### src/rtl/tm_pkg.sv
// rtl/tm_pkg.sv - shared types and constants for the Tsetlin PE column scheduler
package tm_pkg;

  localparam int N_CLAUSE_SLOT = 2;
  localparam int DESC_AW       = 10;

  typedef enum logic [1:0] {
    IDLE  = 2'd0,
    RUN   = 2'd1,
    DRAIN = 2'd2,
    DONE  = 2'd3
  } pe_sched_state_e;

  typedef struct packed {
    logic [DESC_AW-1:0] lit_addr;
    logic               inv;
    logic               last;
    logic [1:0]         stage;
    logic               slot;
    logic               eof;
  } pe_desc_t;

endpackage

### src/rtl/pe_col_scheduler_if.sv
// rtl/pe_col_scheduler_if.sv - descriptor stream, literal-read and PE-column control bundle
interface pe_col_scheduler_if #(
  parameter int N_ELEMENT = 4,
  parameter int LIT_AW    = 10
);
  localparam int N_FLAG = N_ELEMENT * tm_pkg::N_CLAUSE_SLOT;

  logic              start;
  logic              desc_valid;
  logic              desc_ready;
  logic [LIT_AW-1:0] desc_lit_addr;
  logic              desc_inv;
  logic              desc_last;
  logic [1:0]        desc_stage;
  logic              desc_slot;
  logic              desc_eof;
  logic              lit_rd_en;
  logic [LIT_AW-1:0] lit_rd_addr;
  logic [1:0]        code_pe_stage;
  logic              pe_ena;
  logic [N_FLAG-1:0] next_clause_flag;
  logic              clause_index;
  logic              inv_en;
  logic              clause_done;
  logic [1:0]        clause_done_stage;
  logic              clause_done_slot;
  logic              busy;
  logic              done;

  modport master (
    output start, desc_valid, desc_lit_addr, desc_inv, desc_last, desc_stage, desc_slot, desc_eof,
    input  desc_ready, lit_rd_en, lit_rd_addr, code_pe_stage, pe_ena, next_clause_flag,
           clause_index, inv_en, clause_done, clause_done_stage, clause_done_slot, busy, done
  );

  modport slave (
    input  start, desc_valid, desc_lit_addr, desc_inv, desc_last, desc_stage, desc_slot, desc_eof,
    output desc_ready, lit_rd_en, lit_rd_addr, code_pe_stage, pe_ena, next_clause_flag,
           clause_index, inv_en, clause_done, clause_done_stage, clause_done_slot, busy, done
  );
endinterface

### src/rtl/pe_sched_pipe.sv
// rtl/pe_sched_pipe.sv - two-stage shift: T+1 PE controls, T+2 clause_done tag
module pe_sched_pipe #(
  parameter int N_FLAG = 8
) (
  input  logic              clk,
  input  logic              rst_n,
  input  logic              in_valid,
  input  logic [1:0]        in_stage,
  input  logic              in_slot,
  input  logic              in_inv,
  input  logic              in_last,
  input  logic [N_FLAG-1:0] in_flag,
  output logic              pe_ena,
  output logic [1:0]        code_pe_stage,
  output logic              clause_index,
  output logic              inv_en,
  output logic [N_FLAG-1:0] next_clause_flag,
  output logic              clause_done,
  output logic [1:0]        clause_done_stage,
  output logic              clause_done_slot
);

  logic last_q;

  // Fields are zeroed on idle cycles so the column sees clean controls.
  always_ff @(posedge clk or negedge rst_n) begin
    if (!rst_n) begin
      pe_ena            <= 1'b0;
      code_pe_stage     <= 2'b00;
      clause_index      <= 1'b0;
      inv_en            <= 1'b0;
      next_clause_flag  <= '0;
      last_q            <= 1'b0;
      clause_done       <= 1'b0;
      clause_done_stage <= 2'b00;
      clause_done_slot  <= 1'b0;
    end else begin
      pe_ena            <= in_valid;
      code_pe_stage     <= in_valid ? in_stage : 2'b00;
      clause_index      <= in_valid & in_slot;
      inv_en            <= in_valid & in_inv;
      next_clause_flag  <= in_valid ? in_flag : '0;
      last_q            <= in_valid & in_last;
      clause_done       <= last_q;
      clause_done_stage <= last_q ? code_pe_stage : 2'b00;
      clause_done_slot  <= last_q & clause_index;
    end
  end

endmodule

### src/rtl/pe_col_scheduler.sv
// rtl/pe_col_scheduler.sv - per-column sequencer: frame FSM, fresh-clause tracking, PE pipe
module pe_col_scheduler
  import tm_pkg::*;
#(
  parameter int N_ELEMENT = 4,
  parameter int LIT_AW    = DESC_AW
) (
  input  logic               clk,
  input  logic               rst_n,
  pe_col_scheduler_if.slave  bus
);

  localparam int N_FLAG = N_ELEMENT * N_CLAUSE_SLOT;

  pe_sched_state_e   state, state_nx;
  logic              drain_cnt;
  logic [N_FLAG-1:0] fresh;
  logic [N_FLAG-1:0] flag;
  pe_desc_t          desc;
  logic              hs;
  logic [2:0]        idx;

  assign desc = '{lit_addr: bus.desc_lit_addr, inv: bus.desc_inv, last: bus.desc_last,
                  stage: bus.desc_stage, slot: bus.desc_slot, eof: bus.desc_eof};
  assign hs   = bus.desc_valid & bus.desc_ready;
  assign idx  = {desc.stage, desc.slot};

  always_ff @(posedge clk or negedge rst_n) begin
    if (!rst_n) begin
      state     <= IDLE;
      drain_cnt <= 1'b0;
    end else begin
      state     <= state_nx;
      drain_cnt <= (state == DRAIN) ? ~drain_cnt : 1'b0;
    end
  end

  always_comb begin
    state_nx = state;
    unique case (state)
      IDLE:    if (bus.start) state_nx = RUN;
      RUN:     if (hs && desc.eof) state_nx = DRAIN;
      DRAIN:   if (drain_cnt) state_nx = DONE;
      DONE:    state_nx = IDLE;
      default: state_nx = IDLE;
    endcase
  end

  always_comb begin
    bus.desc_ready = (state == RUN);
    bus.busy       = (state != IDLE);
    bus.done       = (state == DONE);
  end

  // A clause's first descriptor sees fresh=1; a last descriptor re-arms the bit.
  always_ff @(posedge clk or negedge rst_n) begin
    if (!rst_n) begin
      fresh <= '1;
    end else if (state == IDLE && bus.start) begin
      fresh <= '1;
    end else if (hs) begin
      fresh[idx] <= desc.last;
    end
  end

  always_comb begin
    flag      = '0;
    flag[idx] = fresh[idx];
  end

  assign bus.lit_rd_en   = hs;
  assign bus.lit_rd_addr = hs ? desc.lit_addr : '0;

  pe_sched_pipe #(.N_FLAG(N_FLAG)) u_pipe (
    .clk               (clk),
    .rst_n             (rst_n),
    .in_valid          (hs),
    .in_stage          (desc.stage),
    .in_slot           (desc.slot),
    .in_inv            (desc.inv),
    .in_last           (desc.last),
    .in_flag           (flag),
    .pe_ena            (bus.pe_ena),
    .code_pe_stage     (bus.code_pe_stage),
    .clause_index      (bus.clause_index),
    .inv_en            (bus.inv_en),
    .next_clause_flag  (bus.next_clause_flag),
    .clause_done       (bus.clause_done),
    .clause_done_stage (bus.clause_done_stage),
    .clause_done_slot  (bus.clause_done_slot)
  );

endmodule

### src/flat_wrapper.sv
// flat-port wrapper written by rule: the top's interface ports become plain ports
module pe_col_scheduler_flat import tm_pkg::*;
#(
  parameter int N_ELEMENT = 4,
  parameter int LIT_AW    = DESC_AW
)
  (clk, rst_n, bus_start, bus_desc_valid, bus_desc_lit_addr, bus_desc_inv, bus_desc_last, bus_desc_stage, bus_desc_slot, bus_desc_eof, bus_desc_ready, bus_lit_rd_en, bus_lit_rd_addr, bus_code_pe_stage, bus_pe_ena, bus_next_clause_flag, bus_clause_index, bus_inv_en, bus_clause_done, bus_clause_done_stage, bus_clause_done_slot, bus_busy, bus_done);
  pe_col_scheduler_if #(.N_ELEMENT(N_ELEMENT), .LIT_AW(LIT_AW)) bus_i ();
  input  logic clk;
  input  logic rst_n;
  input wire logic [$bits(bus_i.start)-1:0] bus_start;
  input wire logic [$bits(bus_i.desc_valid)-1:0] bus_desc_valid;
  input wire logic [$bits(bus_i.desc_lit_addr)-1:0] bus_desc_lit_addr;
  input wire logic [$bits(bus_i.desc_inv)-1:0] bus_desc_inv;
  input wire logic [$bits(bus_i.desc_last)-1:0] bus_desc_last;
  input wire logic [$bits(bus_i.desc_stage)-1:0] bus_desc_stage;
  input wire logic [$bits(bus_i.desc_slot)-1:0] bus_desc_slot;
  input wire logic [$bits(bus_i.desc_eof)-1:0] bus_desc_eof;
  output wire logic [$bits(bus_i.desc_ready)-1:0] bus_desc_ready;
  output wire logic [$bits(bus_i.lit_rd_en)-1:0] bus_lit_rd_en;
  output wire logic [$bits(bus_i.lit_rd_addr)-1:0] bus_lit_rd_addr;
  output wire logic [$bits(bus_i.code_pe_stage)-1:0] bus_code_pe_stage;
  output wire logic [$bits(bus_i.pe_ena)-1:0] bus_pe_ena;
  output wire logic [$bits(bus_i.next_clause_flag)-1:0] bus_next_clause_flag;
  output wire logic [$bits(bus_i.clause_index)-1:0] bus_clause_index;
  output wire logic [$bits(bus_i.inv_en)-1:0] bus_inv_en;
  output wire logic [$bits(bus_i.clause_done)-1:0] bus_clause_done;
  output wire logic [$bits(bus_i.clause_done_stage)-1:0] bus_clause_done_stage;
  output wire logic [$bits(bus_i.clause_done_slot)-1:0] bus_clause_done_slot;
  output wire logic [$bits(bus_i.busy)-1:0] bus_busy;
  output wire logic [$bits(bus_i.done)-1:0] bus_done;
  assign bus_i.start = bus_start;
  assign bus_i.desc_valid = bus_desc_valid;
  assign bus_i.desc_lit_addr = bus_desc_lit_addr;
  assign bus_i.desc_inv = bus_desc_inv;
  assign bus_i.desc_last = bus_desc_last;
  assign bus_i.desc_stage = bus_desc_stage;
  assign bus_i.desc_slot = bus_desc_slot;
  assign bus_i.desc_eof = bus_desc_eof;
  assign bus_desc_ready = bus_i.desc_ready;
  assign bus_lit_rd_en = bus_i.lit_rd_en;
  assign bus_lit_rd_addr = bus_i.lit_rd_addr;
  assign bus_code_pe_stage = bus_i.code_pe_stage;
  assign bus_pe_ena = bus_i.pe_ena;
  assign bus_next_clause_flag = bus_i.next_clause_flag;
  assign bus_clause_index = bus_i.clause_index;
  assign bus_inv_en = bus_i.inv_en;
  assign bus_clause_done = bus_i.clause_done;
  assign bus_clause_done_stage = bus_i.clause_done_stage;
  assign bus_clause_done_slot = bus_i.clause_done_slot;
  assign bus_busy = bus_i.busy;
  assign bus_done = bus_i.done;
  pe_col_scheduler #(.N_ELEMENT(N_ELEMENT), .LIT_AW(LIT_AW)) u_core (.clk(clk), .rst_n(rst_n), .bus(bus_i));
endmodule
### config.mk
export PLATFORM = asap7
export DESIGN_NAME = pe_col_scheduler_flat
export DESIGN_NICKNAME = d
export VERILOG_FILES = /design/src/rtl/tm_pkg.sv /design/src/rtl/pe_col_scheduler_if.sv /design/src/rtl/pe_sched_pipe.sv /design/src/rtl/pe_col_scheduler.sv /design/src/flat_wrapper.sv
export SDC_FILE = /design/constraint.sdc
export NUM_CORES = 1
export LEC_CHECK = 0
export BUFFER_PORTS_ARGS = -buffer_cell BUFx4_ASAP7_75t_R
export CAP_MARGIN = 15
export CORE_MARGIN = 3
export CORE_UTILIZATION = 35
export CORNER = BC
export DETAILED_ROUTE_END_ITERATION = 12
export GPL_TIMING_DRIVEN = 0
export PLACE_DENSITY = 0.59
export SLEW_MARGIN = 15
export SYNTH_ARGS = -nofsm -noshare
export SYNTH_HDL_FRONTEND = slang
export SYNTH_SLANG_ARGS = --single-unit
export TNS_END_PERCENT = 5
### constraint.sdc
# times in ps, capacitances in fF
create_clock -name clk -period 304 [get_ports clk]
set_input_delay 30.4 -clock clk [delete_from_list [all_inputs] [get_ports clk]]
set_output_delay 30.4 -clock clk [all_outputs]
set_load 10 [all_outputs]
### Yosys cells after proc, flatten, opt, wreduce, memory -nomap -nowiden

Index checks and enable logic that the tools add are counted.

* order comparisons: 2
* equality and inequality tests: 6
* muxes and demuxes: 16
* bitwise operators: 7
* reduce and logical (&&, ||, !) cells: 7

Operators with widths (count)
* two-way mux 8 bit: 3
* two-way mux 10 bit: 1
* two-way mux 2 bit: 5
* AND 8 bit: 1
* bitwise mux 8 bit: 1
* one-hot mux 2 bit (4 select lines): 1
* AND 1 bit: 5
* == test 2 bit (second input constant): 2
* less-than comparator 3 x 4 -> 1 bit (second input constant): 1
* != test 2 bit (second input constant): 2
* nonzero test 2 bit: 2
* binary-select mux 1 bit (select 3 bit): 1
* demux 1 bit (select 3 bit): 1
* >= comparator 3 x 1 -> 1 bit (second input constant): 1
* logical AND 1 bit: 3
* two-way mux 1 bit: 3
* AND reduction 3 bit: 1
* == test 2 x 1 -> 1 bit (second input constant): 1
* logical NOT 2 bit: 1
* != test 2 x 1 -> 1 bit (second input constant): 1
* inverter 1 bit: 1

* register bits after elaboration: 29
* bits of input ports: 20
* output and inout port bits: 31
* word-level logic and storage cells: 50

### Logic depth before layout (Yosys ltp)

Gate-level depths: netlist of run 1.

* word-level depth: 7
* depth in mapped cells: 6
* gate-level depth less buffers: 4

### Cells and area by module

Synthesis of run 1 repeated with hierarchy kept, for this count alone.

* cells, all modules: 145
* area total of the unflattened synthesis: 20.499 um2

Modules (own cells, without submodules)
* pe_col_scheduler: instances 1, cells an instance 91, area each 11.300 um2, sequential area each 4.170 um2
* pe_sched_pipe: instances 1, cells an instance 54, area each 9.200 um2, sequential area each 6.823 um2

### Worst setup path before layout of run 1

Ideal clock, no wire load.

* path kind: register -> output
* start: reg u_core.state[0]
* end: out bus_lit_rd_addr[1]
* arrival: 154.3 ps
* path slack: 119.3 ps
* cell stages (with the launch flop): 6
* buffers on the path: 2
* cell sequence: DFFASRHQNx1 -> BUFx4f -> INVx2 -> AND3x2 -> BUFx6f -> AND2x2

* word-level cells in the longest chain between the ends: 3

RTL lines
* start, declared: RTL line pe_col_scheduler.sv:15 `pe_sched_state_e state, state_nx;`
* start signal, assigned: RTL line pe_col_scheduler.sv:33 `state <= state_nx;`
* == test 2 x 1 -> 1 bit: RTL line pe_col_scheduler.sv:50 `bus.desc_ready = (state == RUN);`
* AND 1 bit: RTL line pe_col_scheduler.sv:25 `assign hs = bus.desc_valid & bus.desc_ready;`
* named net bus_lit_rd_en: RTL line flat_wrapper.sv:20 `output wire logic [$bits(bus_i.lit_rd_en)-1:0] bus_lit_rd_en;`
* two-way mux 10 bit: RTL line pe_col_scheduler.sv:72 `assign bus.lit_rd_addr = hs ? desc.lit_addr : '0;`
* end, declared: RTL line flat_wrapper.sv:21 `output wire logic [$bits(bus_i.lit_rd_addr)-1:0] bus_lit_rd_addr;`

The timed path passes the listed nets, and every way through them passes these cells.

### Worst setup path after layout of run 1

* start: reg u_core.state[0]
* end: out bus_lit_rd_addr[7]

* word-level cells in the longest chain between the ends: 3

RTL lines (RTL line)
* == test 2 x 1 -> 1 bit: pe_col_scheduler.sv:50
* AND 1 bit: pe_col_scheduler.sv:25
* two-way mux 10 bit: pe_col_scheduler.sv:72

Every way passes these cells.

==> results of run 1 <==
-- cells in the final DEF (no fill, tap or decap), drive strengths merged --
cell type / Yosys / routed
OR3: 8 / 8
NAND2: 7 / 7
OAI22: 2 / 2
OR4: 2 / 2
OR2: 2 / 2
OA211: 2 / 2
DFFASRHQN: 29 / 29
NAND3: 1 / 1
OA21: 10 / 10
INV: 28 / 29
AOI21: 4 / 4
TIEHI: 1 / 29
AO21: 7 / 7
OAI21: 2 / 2
AND3: 7 / 7
OR5: 1 / 1
NOR2: 10 / 10
AND2: 22 / 22
BUF: 7 / 63
AND5: 1 / 1
-- worst paths after layout --
check / from / endpoint / slack (ps) / cells past startpoint
max: u_core.state[0] / bus_lit_rd_addr[7] / 64 / 6
min: bus_desc_stage[1] / u_core.u_pipe.code_pe_stage[1] / 7 / 2
max reg2reg: u_core.state[0] / u_core.u_pipe.clause_index / 144 / 5
min reg2reg: u_core.u_pipe.code_pe_stage[0] / u_core.u_pipe.clause_done_stage[0] / 40 / 1
max in group asynchronous: rst_n / u_core.fresh[5] / 250 / 2
min in group asynchronous: rst_n / u_core.state[0] / 12 / 2
-- where the power goes --
group | leakage [nW] | internal [W] | switching (W)
clock network | 0.739 | 0.0000684 | 0.0000539
registers | 3.20 | 0.000143 | 0.0000144
logic | 13.2 | 0.000125 | 0.000195
total | 17.2 | 0.000336 | 0.000263
-- cells by family (layout without fill, tap and decap cells) --
family	count (synthesis)	in the layout	synth area share (%)
AOI/OAI and AO/OA	27	27	13.0
buffers and inverters	35	92	10.3
DFF	29	29	49.8
other	1	29	0.198
and+or+nand+nor	61	61	26.7
-- critical path, delay by kind of cell, from the launching register on --
family	cells	cell delay (ps)
simple gates	2	45
flops	1	47
buf+inv	4	76
-- stage by stage --
stage                     setup slack [ps]  util (%)  total power (W)
final                                 63.7      51.7         0.000599
after global routing                  55.3      51.7         0.000619
after CTS                             63.0      51.6         0.000605
after detailed placement               107      50.1         0.000485
after global placement                 107      50.1         0.000485
after floorplan                        119         -         0.000406
-- registers in the layout, indices dropped and copies added, names as in the netlist --
signal                           cells
u_core.u_pipe.code_pe_stage          2
u_core.u_pipe.clause_done            1
u_core.u_pipe.last_q                 1
u_core.u_pipe.next_clause_flag       8
u_core.u_pipe.clause_index           1
u_core.u_pipe.clause_done_stage      2
u_core.u_pipe.pe_ena                 1
u_core.drain_cnt                     1
u_core.state                         2
u_core.u_pipe.clause_done_slot       1
u_core.u_pipe.inv_en                 1
u_core.fresh                         8
-- per-layer routing --
| metal | vias up | part of all wire (%) |
|---|---|---|
| M3 | 76 | 45 |
| M2 | 786 | 32 |
| M6 | 0 | 0 |
| M7 | - | 0 |
| M1 | 618 | - |
| M4 | 42 | 12 |
| M5 | 0 | 11 |
-- repair_timing --
action / CTS / global route
setup buffers: 0 / 0
hold buffers: 0 / 1
hold endpoints to repair: 0 / 1
-- cell type report --
| type | instances | area, um2 |
|---|---|---|
| timing repair buffer | 49 | 4.97 |
| buffer | 7 | 0.962 |
| fill | 341 | 28.8 |
| tap | 56 | 1.63 |
| clock inverter | 1 | 0.0875 |
| inverter | 28 | 1.31 |
| clock buffer | 7 | 0.831 |
| tie | 29 | 1.27 |
| multi-input combinational | 88 | 8.78 |
| sequential | 29 | 11.0 |
==> out/metrics.cfg, run 1 <==
[grt]
busiest_layer=M3
gr-total-overflow=0
grtUsagem3_pct=5.82
grt_pass1_wl_um=762
grt_pass1_vias=1406
use_m2_pct=5.45
grt_util_all_layers_pct=3.11
grt_max_degree=30
grtUsagem4_pct=2.18

[timing]
slew_viol_final=0
setup_viol=0
setup_tns_ps=0
period_needed_ps=240
finalHoldViolCount=0
fmax_ghz=4.16
worstMarginPinSlew_ps=70.2
fin_skew_ps=3.39
holdWs_ps=7.33
grt_setup_unrepaired=false
relSlewSlack_pct=78.1
timing.final.crit_share_pct=79.0

[floorplan]
rows=28
coreArea_um2=59.6
die_area_um2=194
start_util_pct=37.1
die_w_um=13.9
die_h_um=13.9
io_pins=51

[clock_tree]
htreeDepth=2
numCtsBuffers=5
cts_sinks=29
cts.path.max_buffers=2
path_clk_slew_ps=22
root_buffer=BUFx2
tritoncts=built
clk_latency_ps=37
ctsResizeCount=0

[worst_setup_path]
crit_type=reg2out
crit_chain=BUFx4f, INVx2, AND3x2, BUFx6f, AND2x2, BUFx4
slowest_delay_ps=47
worstPathRequired_ps=274
path_max_fanout=11
worstSetupEndpointType=output pin
cp_slowest_cell=DFFASRHQNx1
worstPathArrival_ps=210
startpoint_type=register

[final_layout]
finish.net_count=257
fin_cells=294
area_delta_synth_final_pct=39.6
final_cell_area_um2=30.8
diodes=0
layout-drive-gt1-share_pct=45.8

[routing]
wl_m4_um=57
drtPass1Iterations=4
via_count=1522
wl_m3_um=220
wl_per_cell_um=1.68
antenna_left=0
drc=0
m2Wirelength_um=159
wirelength_um=494
drt_iter0_drc=21
viasPerCell=5.18

[yosys]
ys_types=29
synth_top_area_cell=DFFASRHQNx1
ys_top_cells_by_count=29 x DFFASRHQNx1, 24 x INVx1, 21 x AND2x2
yosysMostFrequentCell=DFFASRHQNx1
syn_area_um2=22.1
synth_ff_type=DFFASRHQNx1
yosys-top-cells-area=DFFASRHQNx1 50%, AND2x2 8.3%, INVx1 4.8%
async_flop_share_pct=100
avgSynthCellArea_um2=0.144
synth-seq-cells=29
seq_area_frac_synth_pct=49.8
yosysWarningCount=1
synth_top_area_share_pct=49.8
syn_inst=153

[place]
port_buffers=48
place_congestion=0.501
placedCellCount=285
placed_area_um2=29.8
hpwl_um=423

[pwr]
vdd_ir_drop_max_uv=3910
leakage_nw=17.2
power_density_nw_per_um2=19400

[min_path]
min_path_type=in2reg

[status]
status=completed

[job]
cap_viol_max_count=0

No activity file was read; power rests on OpenSTA's default activity.
==> inputs of run 2 (changes only) <==
Settings changed: PLACE_DENSITY 0.59 to 0.61.
Clock period 304 ps to 220 ps, I/O delays scaled along.
==> out/metrics.cfg, run 2 (synthesis results as in run 1) <==
[clock_tree]
clk_latency_ps=36  ; about the same
tritoncts=built
root_buffer=BUFx2
cts.path.max_buffers=2  ; unchanged
path_clk_slew_ps=21  ; about the same
cts_sinks=29  ; unchanged
numCtsBuffers=5  ; unchanged
htreeDepth=2  ; unchanged

[place]
placed_area_um2=29.8  ; unchanged
port_buffers=48  ; unchanged
hpwl_um=422  ; -0.24%
place_congestion=0.499  ; -0.50%

[worst_setup_path]
worstSetupEndpointType=output pin
crit_type=reg2out
startpoint_type=register
worstPathArrival_ps=189  ; -21 ps
worstPathRequired_ps=198  ; -76 ps
path_max_fanout=11  ; unchanged

[timing]
fin_skew_ps=2.90  ; -0.487 ps
period_needed_ps=210
setup_viol=0  ; unchanged
finalHoldViolCount=0  ; unchanged
holdWs_ps=2.66  ; -4.67 ps
timing.final.crit_share_pct=95.7
fmax_ghz=4.75
relSlewSlack_pct=78.6  ; +0.55 points
slew_viol_final=0  ; unchanged
grt_setup_unrepaired=false
worstMarginPinSlew_ps=68.4  ; -1.76 ps
setup_tns_ps=0  ; unchanged

[routing]
drtPass1Iterations=2  ; -2
wirelength_um=506  ; +2.4%
via_count=1552  ; +2.0%
drc=0  ; unchanged
drt_iter0_drc=27  ; +29%
antenna_left=0  ; unchanged
viasPerCell=5.21  ; +0.60%
wl_per_cell_um=1.70  ; +1.1%

[status]
status=completed

[pwr]
vdd_ir_drop_max_uv=4740  ; +21%
leakage_nw=17.7  ; +3.1%
power_density_nw_per_um2=27000  ; +39%
finalPower_w=0.000847  ; +41%

[final_layout]
layout-drive-gt1-share_pct=46.7  ; +0.90 points
largestRegisters=u_core.fresh: 8 flops, u_core.u_pipe.next_clause_flag: 8 flops
layout_common_cells=40 x BUFx4, 29 x DFFASRHQNx1, 29 x TIEHIx1, 24 x INVx1, 21 x AND2x2
area_delta_synth_final_pct=42.2
finish.net_count=261  ; +1.6%
final_cell_area_um2=31.4  ; +1.9%
layout_commonest_cell=BUFx4
diodes=0  ; unchanged

[grt]
gr-total-overflow=0  ; unchanged
grt_max_degree=30  ; unchanged
grt_util_all_layers_pct=3.26  ; +0.14 points
grt_pass1_wl_um=788  ; +3.4%
grt_pass1_vias=1500  ; +6.7%

[floorplan]
die_w_um=13.9  ; unchanged
rows=28  ; unchanged
die_area_um2=194  ; unchanged
die_h_um=13.9  ; unchanged
start_util_pct=37.1  ; unchanged
coreArea_um2=59.6  ; unchanged
io_pins=51  ; unchanged

[min_path]
min_path_type=in2async

[job]
cap_viol_max_count=0  ; unchanged

==> run 2: timing repair <==
action | in CTS | in global routing
hold buffers | 3 | 1
setup buffers | 1 | 0
setup endpoints to repair | 8 | 8
endpoints found under the hold margin | 27 | 1
resized for setup | 2 | 8
==> run 2: path summary, 6_finish.rpt <==
path	start	endpoint	slack, ps	cells after the start
max	u_core.state[0]	bus_lit_rd_addr[1]	10	6
min	rst_n	u_core.u_pipe.next_clause_flag[0]	3	2
max reg2reg	u_core.state[0]	u_core.fresh[5]	56	6
min reg2reg	u_core.u_pipe.code_pe_stage[1]	u_core.u_pipe.clause_done_stage[1]	38	1
max in group asynchronous	rst_n	u_core.fresh[6]	175	2
min in group clk	bus_desc_last	u_core.u_pipe.last_q	6	2
==> run 2: worst max-delay path: stages, from the launching register on <==
cell	delay [ps]
DFFASRHQNx1	48
BUFx6f	17
INVx2	9
AND3x4	25
BUFx6f	16
AND2x2	16
BUFx4f	18
==> run 2: power breakdown <==
part	leakage (nW)	internal, W	switching [W]
logic	13.7	0.000184	0.000275
clock network	0.750	0.000102	0.0000688
registers	3.20	0.000197	0.0000205
==> run 2: stage by stage <==
step / setup slack, ps / util (%) / std cells
floorplan: 43.7 / - / 181
global placement: 31.2 / 50.1 / 285
detailed placement: 30.9 / 50.1 / 285
CTS: 2.48 / 52.4 / 297
global route: 0.965 / 52.7 / 298
finish: 9.50 / 52.7 / 298
==> run 2: cell type report <==
| cell class | instances | area, um2 |
|---|---|---|
| Fill cell | 329 | 28.2 |
| Sequential cell | 29 | 11.0 |
| Multi-Input combinational cell | 88 | 8.88 |
| Timing Repair Buffer | 53 | 5.39 |
| Tap cell | 56 | 1.63 |
| Inverter | 28 | 1.31 |
| Tie cell | 29 | 1.27 |
| Buffer | 7 | 0.991 |
| Clock buffer | 8 | 0.948 |
==> run 2: metal layers <==
metal / GRT usage, % / wire length [um]
M5: 3.20 / 75
M7: 0 / 0
M6: 0 / 0
M2: 5.82 / 160
M3: 5.39 / 208
M4: 1.90 / 61
==> inputs of run 3 (changes only) <==
Settings changed: HOLD_SLACK_MARGIN set to 6.0.
==> out/metrics.cfg, run 3 (synthesis results as in run 1) <==
[status]
status=completed

[floorplan]
coreArea_um2=59.6  ; unchanged
start_util_pct=37.1  ; unchanged
die_area_um2=194  ; unchanged
die_w_um=13.9  ; unchanged
rows=28  ; unchanged
io_pins=51  ; unchanged
die_h_um=13.9  ; unchanged

[worst_setup_path]
startpoint_type=register
worstPathArrival_ps=189  ; about the same
slowest_delay_ps=48  ; about the same
cp_slowest_cell=DFFASRHQNx1
crit_type=reg2out
path_max_fanout=11  ; unchanged
crit_top_cell=BUFx6f
crit_chain=BUFx6f, INVx2, AND3x4, BUFx6f, AND2x2, BUFx4f
worstSetupEndpointType=output pin
worstPathRequired_ps=198  ; about the same

[final_layout]
largestRegisters=u_core.fresh: 8 flops, u_core.u_pipe.next_clause_flag: 8 flops
layout-drive-gt1-share_pct=47.3  ; +0.65 points
area_delta_synth_final_pct=43.2
diodes=0  ; unchanged
fin_cells=301  ; +1.0%
layout_common_cells=40 x BUFx4, 29 x DFFASRHQNx1, 29 x TIEHIx1, 24 x INVx1, 21 x AND2x2
finish.net_count=264  ; +1.1%
layout_commonest_cell=BUFx4

[clock_tree]
tritoncts=built
root_buffer=BUFx2
cts_sinks=29  ; unchanged
clk_latency_ps=36  ; about the same
htreeDepth=2  ; unchanged
numCtsBuffers=5  ; unchanged
path_clk_slew_ps=20  ; about the same
cts.path.max_buffers=2  ; unchanged

[timing]
fin_skew_ps=2.91  ; +0.00640 ps
setup_viol=0  ; unchanged
slew_viol_final=0  ; unchanged
fmax_ghz=4.75  ; about the same
setup_tns_ps=0  ; unchanged
worstMarginPinSlew_ps=60.3  ; -8.08 ps
timing.final.crit_share_pct=95.7  ; about the same
finalHoldViolCount=0  ; unchanged
period_needed_ps=211  ; +0.0363 ps
grt_setup_unrepaired=false
relSlewSlack_pct=81.2  ; +2.5 points

[pwr]
leakage_nw=17.8  ; +0.74%
power_density_nw_per_um2=26800  ; -0.50%
vdd_ir_drop_max_uv=4750  ; +0.12%
finalPower_w=0.000848  ; +0.19%

[place]
hpwl_um=422  ; unchanged
place_congestion=0.499  ; unchanged
port_buffers=48  ; unchanged
placedCellCount=285  ; unchanged

[routing]
viasPerCell=5.25  ; +0.85%
drt_iter0_drc=28  ; +3.7%
antenna_left=0  ; unchanged
drtPass1Iterations=2  ; unchanged
wl_per_cell_um=1.68  ; -0.80%
drc=0  ; unchanged
via_count=1581  ; +1.9%
wirelength_um=507  ; +0.20%

[grt]
grtUsagem4_pct=1.90  ; unchanged
grt_max_degree=27  ; -10%
grt_pass1_vias=1502  ; +0.13%
grtUsagem3_pct=5.51  ; +0.12 points
grt_pass1_wl_um=799  ; +1.4%
busiest_layer=M2
grt_util_all_layers_pct=3.29  ; +0.032 points
gr-total-overflow=0  ; unchanged
use_m2_pct=6.05  ; +0.23 points

[job]
cap_viol_max_count=0  ; unchanged

[min_path]
min_path_type=in2reg

==> run 3: changes by cell type in the layout (fill, tap and decap cells not counted) <==
cell   change
BUFx2      +3
==> run 3: stage by stage <==
step                hold slack (ps)  utilization [%]  setup WS [ps]  instance area, um2
floorplan                     -3.79                -           43.7                23.3
global placement               33.7             50.1           31.2                29.8
detailed placement             33.7             50.1           30.9                29.8
CTS                            9.93             52.9           2.48                31.5
global route                   9.23             53.1          0.965                31.6
finish                         11.2             53.1           9.47                31.6
==> run 3: worst max-delay path, delay by kind of cell (launching register included) <==
kind	cells	cell delay [ps]
and+or+nand+nor	2	41
buffers and inverters	4	60
DFF	1	48
==> run 3: cell type report <==
cell class / count / area (um2)
Fill cell: 326 / 28.0
Sequential cell: 29 / 11.0
Multi-Input combinational cell: 88 / 8.88
Timing Repair Buffer: 56 / 5.61
Tap cell: 56 / 1.63
Inverter: 28 / 1.31
Tie cell: 29 / 1.27
Buffer: 7 / 0.991
Clock buffer: 8 / 0.948
==> run 3: timing repair <==
item | in CTS | in global routing
endpoints found under the hold margin | 33 | 0
gates resized for setup | 2 | 8
setup buffers | 1 | 0
hold buffers | 7 | 0
gates cloned | 0 | 0
endpoints found under the setup margin | 8 | 8
==> run 3: final timing paths <==
path	startpoint	endpoint	slack, ps	cells past startpoint
worst min register to register	u_core.u_pipe.code_pe_stage[1]	u_core.u_pipe.clause_done_stage[1]	38	1
max in group asynchronous	rst_n	u_core.u_pipe.next_clause_flag[2]	166	4
min in group asynchronous	rst_n	u_core.u_pipe.next_clause_flag[4]	17	3
worst max-delay path	u_core.state[0]	bus_lit_rd_addr[1]	9	6
worst max register to register	u_core.state[0]	u_core.fresh[5]	57	6
worst min-delay path	bus_desc_eof	u_core.state[1]	11	3
==> run 3: layer usage <==
metal / routed length [um] / share of wire [%]
M6: 0 / 0
M7: 0 / 0
M2: 156 / 31
M5: 69 / 14
M4: 66 / 13
M3: 214 / 42
==> run 3: power breakdown <==
group / switching, W / leakage, nW / internal [W]
Clock: 0.0000692 / 0.750 / 0.000102
Combinational: 0.000275 / 13.9 / 0.000185
Sequential: 0.0000205 / 3.20 / 0.000197
Total: 0.000365 / 17.8 / 0.000484
